<file path="src/rtl/mod_cache_arbiter.sv">
// Two-requester cache arbiter: grants the shared cache to one processor at a time,
// holds it for ACCESS_CYCLES cycles, then pulses that processor's Ack. Ties go round-robin.
module mod_cache_arbiter #(
  parameter int ACCESS_CYCLES = 2
) (
  input  logic clk,
  input  logic rst,
  input  logic proc1_Req,
  input  logic proc2_Req,
  output logic sel,
  output logic cache_En,
  output logic proc1_Ack,
  output logic proc2_Ack,
  output logic busy
);

  // Handshake: a processor raises its Req and holds it until its Ack pulses for one cycle;
  // once granted, the access always runs to completion even if Req drops early.

  typedef enum logic [1:0] {
    IDLE   = 2'd0,
    ACCESS = 2'd1,
    ACK    = 2'd2
  } state_e;

  localparam logic [3:0] CNT_LOAD = 4'(ACCESS_CYCLES - 1);

  state_e     state_q, state_d;
  logic       sel_q, sel_d;
  logic       en_q, en_d;
  logic       ack1_q, ack1_d;
  logic       ack2_q, ack2_d;
  logic       busy_q, busy_d;
  logic [3:0] cnt_q, cnt_d;
  logic       last_q, last_d;
  logic       winner;

  always_comb begin
    state_d = state_q;
    sel_d   = sel_q;
    en_d    = 1'b0;
    ack1_d  = 1'b0;
    ack2_d  = 1'b0;
    cnt_d   = cnt_q;
    last_d  = last_q;
    winner  = 1'b0;
    case (state_q)
      IDLE: begin
        if (proc1_Req || proc2_Req) begin
          // On a tie the processor not served last wins (last_q: 0 = proc1, 1 = proc2).
          winner  = (proc1_Req && proc2_Req) ? ~last_q : proc2_Req;
          state_d = ACCESS;
          sel_d   = winner;
          en_d    = 1'b1;
          cnt_d   = CNT_LOAD;
        end
      end
      ACCESS: begin
        en_d = 1'b1;
        if (cnt_q == 4'd0) begin
          state_d = ACK;
          en_d    = 1'b0;
          ack1_d  = ~sel_q;
          ack2_d  = sel_q;
        end else begin
          cnt_d = cnt_q - 4'd1;
        end
      end
      ACK: begin
        last_d  = sel_q;
        state_d = IDLE;
      end
      default: state_d = IDLE;
    endcase
    busy_d = (state_d != IDLE);
  end

  always_ff @(posedge clk) begin
    if (rst) begin
      state_q <= IDLE;
      sel_q   <= 1'b0;
      en_q    <= 1'b0;
      ack1_q  <= 1'b0;
      ack2_q  <= 1'b0;
      busy_q  <= 1'b0;
      cnt_q   <= 4'd0;
      last_q  <= 1'b1;
    end else begin
      state_q <= state_d;
      sel_q   <= sel_d;
      en_q    <= en_d;
      ack1_q  <= ack1_d;
      ack2_q  <= ack2_d;
      busy_q  <= busy_d;
      cnt_q   <= cnt_d;
      last_q  <= last_d;
    end
  end

  assign sel       = sel_q;
  assign cache_En  = en_q;
  assign proc1_Ack = ack1_q;
  assign proc2_Ack = ack2_q;
  assign busy      = busy_q;

endmodule

</file>
<file path="config.mk">
export PLATFORM = ihp-sg13g2
export DESIGN_NAME = mod_cache_arbiter
export DESIGN_NICKNAME = d
export VERILOG_FILES = /design/src/rtl/mod_cache_arbiter.sv
export SDC_FILE = /design/constraint.sdc
export NUM_CORES = 1
export LEC_CHECK = 0
export BUFFER_PORTS_ARGS = -buffer_cell sg13g2_buf_1
export CORE_AREA = 25 25 88 91
export CTS_CLUSTER_DIAMETER = 150
export DETAILED_ROUTE_END_ITERATION = 16
export DIE_AREA = 0 0 113 116
export PLACE_DENSITY_LB_ADDON = 0.15
export SYNTH_ARGS = -nofsm -noshare
export SYNTH_HDL_FRONTEND = slang
export SYNTH_SLANG_ARGS = --single-unit
</file>
<file path="constraint.sdc">
create_clock -name clk -period 1.2 [get_ports clk]
set_input_delay 0.12 -clock clk [delete_from_list [all_inputs] [get_ports clk]]
set_output_delay 0.12 -clock clk [all_outputs]
set_load 0.03 [all_outputs]
</file>
# Word level (Yosys, flattened, before mapping)
# Cells that the tools add are included.
# op_classes
addsub	1
magnitude_cmp	0
n_div	0
shifts	0
eq_ne	4
n_reduce_logical	9
n_mul	0
bitwise_logic	4
muxes	10
# ops
operator	count
$mux W4	2
$pmux W4 S2	1
$logic_not A4 Y1	1
$mux W2	2
$ne A2 B2 Y1 const B	2
$not A1 Y1	4
$pmux W2 S2	1
$reduce_bool A2 Y1	2
$sub A4 B1 Y4 const B	1
$mux W1	3
$reduce_and A3 Y1	1
$reduce_or A3 Y1	1
$eq A2 B1 Y1 const B	1
$eq A2 B2 Y1 const B	1
$logic_not A2 Y1	1
$pmux W1 S2	1
$reduce_and A2 Y1	1
$logic_and A1 B1 Y1	1
$logic_or A1 B1 Y1	1
# word_totals
inputBits	4
memories	0
latch_bits	0
regBits	12
romBits	0
ram_bits	0

# Depth between registers and ports, before layout
# Gate-level depths: netlist of the first run.
# depth
depth_word	4
ltp_mapped	3
mapped_depth_nobuf	3

# Worst setup path before layout of the first run
# No wires, ideal clock.
# synth_timing
kind	register to register
start	register state_q[0]
end	register cnt_q[1]
required_time_ns	1.081
path_buffers	0
t_arrival_ns	0.595
stages_incl_launch_ff	4
slack_ns	0.486
synth_period_minus_slack_ns	0.714
path_cell_list	dfrbpq_1 nor2b_1 a22oi_1 a21o_1
# synth_between
elab_chain_cells	3
# synth_rtl
element	line_no	source
from (decl)	28	state_e state_q, state_d;
from (signal assigned)	89	state_q <= state_d;
$eq A2 B1 Y1 or $logic_not A2 Y1 (tied branches)	47	case (state_q)
$ne A2 B2 Y1 (no source line) or $reduce_bool A2 Y1 (tied branches)	n/a	
$reduce_and A3 Y1 (no source line)	n/a	
to (signal assigned)	95	cnt_q <= cnt_d;
to (decl)	34	logic [3:0] cnt_q, cnt_d;
# Parallel ways exist; a longest one is shown, timed or not.
# A chain may end at the register's enable or synchronous reset.

# Worst setup path after layout of the first run
# layout_timing
start	register state_q[0]
end	register cnt_q[0]
# Same word-level chain as after synthesis.

==> results of run 1 <==
[stage by stage]
step,instances,hold slack (ns),setup slack [ns]
2_1_floorplan,69,0.1727,0.4863
3_3_place_gp,77,0.2979,0.3208
3_5_place_dp,77,0.2934,0.3624
4_1_cts,80,0.1493,0.3320
5_1_grt,80,0.1657,0.2543
6_report,80,0.1531,0.3420
[layout make-up]
class | instances | area [um^2] | share of cell area
clock buffer | 3 | 27.22 | 0.02276
timing repair buffer | 8 | 58.06 | 0.04856
sequential | 12 | 587.9 | 0.4917
tie | 12 | 87.09 | 0.07284
multi-input combinational | 41 | 413.7 | 0.3460
inverter | 4 | 21.77 | 0.01821
[power by group through the flow]
stage	clock network (mW)	logic, mW	registers, mW
floorplan	0	0.0957	0.658
global placement	0	0.155	0.650
detailed placement	0	0.150	0.649
CTS	0.137	0.151	0.638
global route	0.151	0.171	0.643
finish	0.128	0.148	0.637
[state kept, by name, indices dropped and copies added (netlist names)]
signal and count:
cnt_q 4, state_q 2, busy 1, cache_En 1, last_q 1, proc1_Ack 1
proc2_Ack 1, sel 1
[per-layer routing]
metal	track usage	routed length, um
Metal2	0.04536	820
Metal3	0.03415	768
Metal4	0	56
Metal5	0	0
[worst min-delay path by stage]
stage	end	cells past startpoint	slack (ns)
final	sel	3	0.15
after global routing	sel	3	0.17
after CTS	sel	3	0.15
after detailed placement	proc2_Ack	1	0.29
after global placement	cnt_q[3]	2	0.30
after floorplan	sel	1	0.17
[worst max-delay path: cells and delay by family, from the launching register on]
family,cells,cell delay [ns]
simple gates,3,0.46
flops,1,0.29
[cells in the mapped netlist, types with 2 or more instances]
library cell   n
dfrbpq_1      12
or2_1          2
nand2_1        2
and2_1         4
nor3_1         2
nor2_1         4
a21oi_1        2
a21o_1         2
inv_1          4
nand2b_1       4
nand3_1        2
o21ai_1        3
nor2b_1        4
[cells by family after synthesis]
group                  synth area share
other                          0.007043
DFF                              0.5704
AOI/OAI and AO/OA               0.09328
and+or+nand+nor                  0.2905
buffers and inverters           0.02113
muxes                           0.01761
==> reports/metrics.yaml, run 1 <==
cts:
  clk_latency_ns: 0.17
  ctsHoldBuffers: 0
  cts.repair.resized: 0
  cts_setup_buffers: 0
  clock_path_buffers: 2
  cts.sinks: 12
  cts-root-buf: "buf_2"
  cts_inserted_buffers: 3
  cts_tree: "built"
  htreeDepth: 1
  path_clk_slew_ns: 0.07
global_route:
  grt_pass1_wl_um: 2736
  grt_use_total: 0.01965
  first_global_vias: 455
  antenna_found_initial: 0
  gr-total-overflow: 0
  grt_max_degree: 9
finish:
  syn_to_final_growth_pct: 16.02
  final_area_um2: 1196
  layout_common_cells: "dfrbpq_1, tiehi, buf_1"
  nNetsFinal: 86
  diodes: 0
  drive_gt1_frac: 0.06250
  n_fill_cell: 279
  final_util: 0.2982
power_and_ir_drop:
  p_int_mw: 0.7172
  p_sw_frac: 0.2149
  vdd.ir_drop.worst_v: 0.002810
  p_switching_mw: 0.1964
  p_leak_nw: 177.4
  seq_power_share: 0.698
  total_power_mw: 0.9138
  powerDensity_nw_per_um2: 764.2
  p_comb_frac: 0.162
  p_clk_frac: 0.140
timing:
  rsz0062_at_grt: "no"
  hold_viol_final: 0
  drv_fanout: 0
  skew_ns: 0.009285
  finalSetupTns_ns: 0
  max_slew_margin: 0.9283
  period_share: 0.7150
  worst-slew-pin-transition_ns: 0.1797
  period_minus_slack_ns: 0.8580
  finalMaxSlewViolations: 0
  setup_viol: 0
  max_freq_ghz: 1.165
worst_setup_path:
  regToRegEndpoint: "cnt_q[0]"
  start_kind: "flop"
  cp_max_fo: 8
  cp_cell_sequence: "nor2b_1 > nand2b_1 > and3_1"
  reg2regPathDepth: 3
  crit_required_ns: 1.26
  crit_path_top_delay_cell: "dfrbpq_1"
  r2r_slack_ns: 0.34
  regToRegStartpoint: "state_q[0]"
  cpPeakStageDelay_ns: 0.29
  path_class: "flop to flop"
  endpoint_kind: "flop"
  cp-startpoint: "state_q[0]"
  crit_path_end: "cnt_q[0]"
  cp_data_arrival_time_ns: 0.91
yosys:
  synth_top_area_cell: "dfrbpq_1"
  synth-seq-cells: 12
  syn_area_per_cell_um2: 17.77
  netlist_area_um2: 1031
  yosys.area.top_type_share: 0.5704
  synth_area_leaders: "dfrbpq_1, and2_1, nand2b_1"
  yosys_warnings: 1
  synth_ff_type: "dfrbpq_1"
  synth_cell_types: 24
  yosysSeqAreaShare: 0.5704
  synth_cells: 58
floorplan:
  initial_core_util: 0.2570
  num_io_pins: 9
  chipWidth_um: 113
  nWellTaps: 0
  core-area_um2: 4010
  dieArea_um2: 13110
  fp-row-count: 17
  die_y_um: 116
routing:
  dr.pass1.iters: 4
  detail_route.vias_per_cell: 5.438
  vias: 435
  drc: 0
  ant_nets: 0
  drt_iter0_markers: 43
  wl_um: 1645
  wl_per_cell_um: 20.56
job:
  cap_violations: 0
placement:
  place_area_um2: 1168
  io_buffers: 8
  dp_hpwl_um: 1310
  place_congestion: 0.4751
hold_path:
  hp-start: "proc2_Req"
  hold_class: "primary input to flop"
run_status:
  outcome: "complete, no violations"
No activity file was read; power rests on OpenSTA's default activity.
==> run 2, diff against run 1 <==
- ABC_AREA: default -> 1
- clock period: 1.2 -> 0.8 ns (I/O delays scaled with it)
==> reports/metrics.yaml, run 2 <==
worst_setup_path:
  regToRegStartpoint: "cnt_q[1]"
  start_kind: "flop"
  cpPeakStageDelay_ns: 0.20
  worst-path-buf-inv: 1
  cpLargestDelayFamily: "simple AND/OR/NAND/NOR gates"
  endpoint_kind: "flop"
  r2r_slack_ns: 0.007
  regToRegEndpoint: "cnt_q[2]"
  crit_path_end: "cnt_q[2]"
  reg2regPathDepth: 7
  cp-startpoint: "cnt_q[1]"
  cp_data_arrival_time_ns: 0.84
  cp_cell_sequence: "nor2_2 > buf_2 > xnor2_1 > nand2_1 > nand2_2 > nand2_2 > nor2b_2"
  critical_path_depth: 7
  crit_required_ns: 0.85
  path_class: "flop to flop"
  cp_max_fo: 4
  crit_path_top_delay_cell: "dfrbpq_2"
  path_common_cell: "nand2_2"
power_and_ir_drop:
  seq_power_share: 0.590
  p_int_mw: 1.215
  powerDensity_nw_per_um2: 1185
  p_sw_frac: 0.2511
  p_clk_frac: 0.121
  p_switching_mw: 0.4075
  p_leak_nw: 169.1
  vdd.ir_drop.worst_v: 0.005450
  p_comb_frac: 0.289
finish:
  reg_top3: "cnt_q (4), state_q (2)"
  layout_common_cells: "buf_1, tiehi, dfrbpq_1"
  nNetsFinal: 109
  largest_register_ffs: 4
  regMostFlops: "cnt_q"
  mostFrequentLayoutCell: "buf_1"
  syn_to_final_growth_pct: 29.50
  diodes: 0
  n_fill_cell: 267
  drive_gt1_frac: 0.2427
cts:
  path_clk_slew_ns: 0.07
  clk_latency_ns: 0.17
  cts_inserted_buffers: 3
  cts.sinks: 12
  htreeDepth: 1
  cts-root-buf: "buf_2"
  cts_tree: "built"
  clock_path_buffers: 2
  ctsHoldBuffers: 0
timing:
  finalWorstSetupSlack_ns: 0.006755
  period_share: 0.9916
  max_slew_margin: 0.9433
  hold_viol_final: 0
  setup_viol: 0
  max_freq_ghz: 1.261
  finalMaxSlewViolations: 0
  period_minus_slack_ns: 0.7932
  drv_fanout: 0
  fin_hold_ws_ns: 0.1270
  rsz0062_at_grt: "yes"
  worst-slew-pin-transition_ns: 0.1421
  skew_ns: 0.008478
placement:
  place_ws_ns: 0.01615
  io_buffers: 8
  place_congestion: 0.4883
  dp_hpwl_um: 1379
yosys:
  synth_area_leaders: "dfrbpq_1, nor2b_2, nor3_1"
  synth_cells: 65
  synthXorXnorAreaFrac: 0.01372
  netlist_area_um2: 1058
  yosys_warnings: 1
  synth-simple-area-share: 0.2830
  synth_top_area_cell: "dfrbpq_1"
  synth-seq-cells: 12
  synth_ff_type: "dfrbpq_1"
  syn_area_per_cell_um2: 16.27
  yosys.cell_count.top_type: "dfrbpq_1"
  yosysSeqAreaShare: 0.5557
  synth_comb_area_leader: "simple AND/OR/NAND/NOR gates"
  synth_cell_types: 20
  yosys.area.top_type_share: 0.5557
  muxShareOfSynthArea: 0
  synth_compound_area_frac: 0.08576
  synth_common_cells: "dfrbpq_1, inv_1, nand2_1, nor2_1, nor3_1"
global_route:
  gr-total-overflow: 0
  grt_use_total: 0.02074
  first_global_vias: 494
  grt_pass1_wl_um: 2930
  grt_max_degree: 7
  antenna_found_initial: 0
floorplan:
  nWellTaps: 0
  core-area_um2: 4010
  die_y_um: 116
  initial_core_util: 0.2638
  fp-row-count: 17
  num_io_pins: 9
  chipWidth_um: 113
  dieArea_um2: 13110
routing:
  metal3_length_um: 715
  dr_wl_metal4_um: 0
  detail_route.vias_per_cell: 4.660
  ant_nets: 0
  wl_um: 1738
  wl_per_cell_um: 16.87
  vias: 480
  metal2Wirelength_um: 1023
  drt_iter0_markers: 18
  drc: 0
  dr.pass1.iters: 2
job:
  cap_violations: 0
hold_path:
  hold_class: "primary input to flop"
run_status:
  outcome: "complete, no violations"
[run 2: cell types whose count changed in the layout (fill, tap and decap cells not counted), sizes merged, moves of 4 or more]
cell and change:
buf +16, inv +6, nand2 +6, nor2 +4
[run 2: cell type report]
type / instances / area (um^2) / share of cell area
Sequential cell: 12 / 591.5 / 0.4318
Tie cell: 12 / 87.09 / 0.06358
Timing Repair Buffer: 24 / 179.6 / 0.1311
Clock buffer: 3 / 27.22 / 0.01987
Multi-Input combinational cell: 42 / 422.8 / 0.3086
Inverter: 10 / 61.69 / 0.04503
[run 2: metrics by stage]
step | cells | utilization | TNS, ns | power, mW | instance area [um^2]
4_1_cts | 98 | 0.3267 | 0 | 1.594 | 1310
3_5_place_dp | 94 | 0.3167 | 0 | 1.386 | 1270
5_1_grt | 103 | 0.3416 | -0.1214 | 1.722 | 1370
3_3_place_gp | 94 | 0.3167 | 0 | 1.387 | 1270
6_report | 103 | 0.3416 | 0 | 1.623 | 1370
2_1_floorplan | 76 | - | 0 | 1.254 | 1138
[run 2: routing by layer]
layer	vias up	global-route usage	part of all wire
Metal1	281	-	-
Metal2	199	0.05415	0.59
Metal5	-	0	0
Metal4	0	0	0
Metal3	0	0.03108	0.41
[run 2: cells by family (layout without fill, tap and decap cells)]
family / count (synthesis) / in the layout
AOI/OAI and AO/OA: 9 / 9
DFF: 12 / 12
xor gates and xnor gates: 1 / 1
and+or+nand+nor: 32 / 32
other: 1 / 12
buffers and inverters: 10 / 37
[run 2: timing repair]
action                                  4_1_cts  5_1_grt
resized for setup                             3        6
endpoints found under the setup margin        3        7
setup buffers                                 1        5
gates cloned                                  0        0
pin swaps                                     1        1
[run 2: how the worst min path moves through the flow]
| stage | startpoint | endpoint | slack (ns) | cells after the start |
|---|---|---|---|---|
| after CTS | rst | sel | 0.13 | 2 |
| final | rst | sel | 0.13 | 2 |
| after global routing | rst | sel | 0.12 | 2 |
| after global placement | rst | sel | 0.31 | 2 |
| after floorplan | rst | busy | 0.13 | 1 |
| after detailed placement | last_q | last_q | 0.31 | 2 |
[run 2: power groups by stage]
stage | Sequential [mW] | Clock, mW | Combinational [mW]
after floorplan | 0.999 | 0 | 0.255
after detailed placement | 0.970 | 0 | 0.416
after global placement | 0.969 | 0 | 0.418
final | 0.958 | 0.196 | 0.470
after CTS | 0.955 | 0.211 | 0.428
after global routing | 0.960 | 0.235 | 0.528
[run 2: worst reg2reg max path: cells and delay by family, from the launching register on]
| family | cells | stage delay (ns) |
|---|---|---|
| DFF | 1 | 0.20 |
| xor gates and xnor gates | 1 | 0.09 |
| and+or+nand+nor | 5 | 0.29 |
| buffers and inverters | 1 | 0.09 |
==> run 3, diff against run 2 <==
- PLACE_DENSITY: default -> 0.44
- PLACE_DENSITY_LB_ADDON: 0.15 -> default
==> reports/metrics.yaml, run 3 (synthesized netlist as in run 2, its figures left out) <==
finish:
  n_fill_cell: 278
  nNetsFinal: 107
  final_util: 0.3416
  mostFrequentLayoutCell: "buf_1"
  multi_input_area_um2: 433.6
  reg_top3: "cnt_q (4), state_q (2)"
  layout_common_cells: "buf_1, tiehi, dfrbpq_1"
  largest_register_ffs: 4
  ff_latch_area_um2: 593.3
  diodes: 0
  instances_no_fill: 101
  regMostFlops: "cnt_q"
  syn_to_final_growth_pct: 29.50
  drive_gt1_frac: 0.3069
cts:
  cts-root-buf: "buf_2"
  clk_latency_ns: 0.17
  cts_tree: "built"
  htreeDepth: 1
  path_clk_slew_ns: 0.07
  clock_path_buffers: 2
  cts.sinks: 12
  cts_inserted_buffers: 3
global_route:
  grt_use_total: 0.01949
  antenna_found_initial: 0
  grt_max_degree: 7
  gr-total-overflow: 0
  grt_pass1_wl_um: 2772
  first_global_vias: 489
timing:
  period_minus_slack_ns: 0.7901
  drv_fanout: 0
  hold_viol_final: 0
  period_share: 0.9876
  skew_ns: 0.0005898
  rsz0062_at_grt: "yes"
  finalSetupTns_ns: 0
  max_slew_margin: 0.9401
  worst-slew-pin-transition_ns: 0.1501
  max_freq_ghz: 1.266
  fin_hold_ws_ns: 0.1316
  finalMaxSlewViolations: 0
  setup_viol: 0
power_and_ir_drop:
  powerDensity_nw_per_um2: 1198
  vdd.ir_drop.worst_v: 0.005703
  p_leak_nw: 168.8
  total_power_mw: 1.641
worst_setup_path:
  cp_data_arrival_time_ns: 0.86
  endpoint_kind: "flop"
  start_kind: "flop"
  path_class: "flop to flop"
  cp_max_fo: 3
  crit_required_ns: 0.87
routing:
  dr.pass1.iters: 4
  drc: 0
  detail_route.vias_per_cell: 4.713
  wl_um: 1760
  vias: 476
  drt_iter0_markers: 27
  wl_per_cell_um: 17.43
  ant_nets: 0
floorplan:
  initial_core_util: 0.2638
  chipWidth_um: 113
  dieArea_um2: 13110
  num_io_pins: 9
  fp-row-count: 17
  core-area_um2: 4010
  die_y_um: 116
  nWellTaps: 0
hold_path:
  hold_class: "primary input to flop"
placement:
  place_congestion: 0.4756
  dp_hpwl_um: 1326
  io_buffers: 8
  dp.cells: 94
run_status:
  outcome: "complete, no violations"
job:
  cap_violations: 0
run 3: per-layer routing:
layer | up-vias | wire length (um) | share of wire | GRT usage
Metal1 | 279 | - | - | -
Metal5 | - | 0 | 0 | 0
Metal4 | 0 | 17 | 0.0097 | 0
Metal3 | 6 | 735 | 0.42 | 0.03135
Metal2 | 191 | 1007 | 0.57 | 0.04817
run 3: layout make-up:
type                       instances  area share
clock buffer                       3     0.01987
tie                               12     0.06358
inverter                          10     0.04503
timing repair buffer              22      0.1219
sequential                        12      0.4331
multi-input combinational         42      0.3166
run 3: critical path, stage by stage, from the launching register on:
cell	delay (ns)
dfrbpq_2	0.20
nor2_2	0.07
buf_2	0.09
nand4_1	0.11
nand2_2	0.07
nand2b_1	0.07
nand2_2	0.04
nor2b_2	0.03
run 3: path summary, 6_finish.rpt:
path         endpoint  startpoint  depth (start not counted)  slack [ns]
max          cnt_q[1]    cnt_q[0]                          7        0.01
min              busy         rst                          2        0.13
max reg2reg  cnt_q[1]    cnt_q[0]                          7        0.01
min reg2reg    last_q      last_q                          2        0.33
run 3: power by group:
group / total (mW) / internal [mW] / switching [mW]
clock: 0.195 / 0.0751 / 0.119
sequential: 0.960 / 0.927 / 0.0329
combinational: 0.486 / 0.221 / 0.265
total: 1.64 / 1.22 / 0.417
run 3: metrics by stage:
| step | instance area (um^2) | worst slack, ns |
|---|---|---|
| after floorplan | 1138 | 0.03927 |
| after global placement | 1268 | -0.001941 |
| after detailed placement | 1268 | -0.0001917 |
| after CTS | 1306 | 0.0007337 |
| after global routing | 1370 | -0.06443 |
| final | 1370 | 0.009906 |
run 3: timing repair:
item / 4_1_cts / 5_1_grt
pin swaps: 2 / 5
setup buffers: 1 / 3
gates resized for setup: 2 / 13
setup endpoints to repair: 2 / 7
hold buffers: 0 / 0
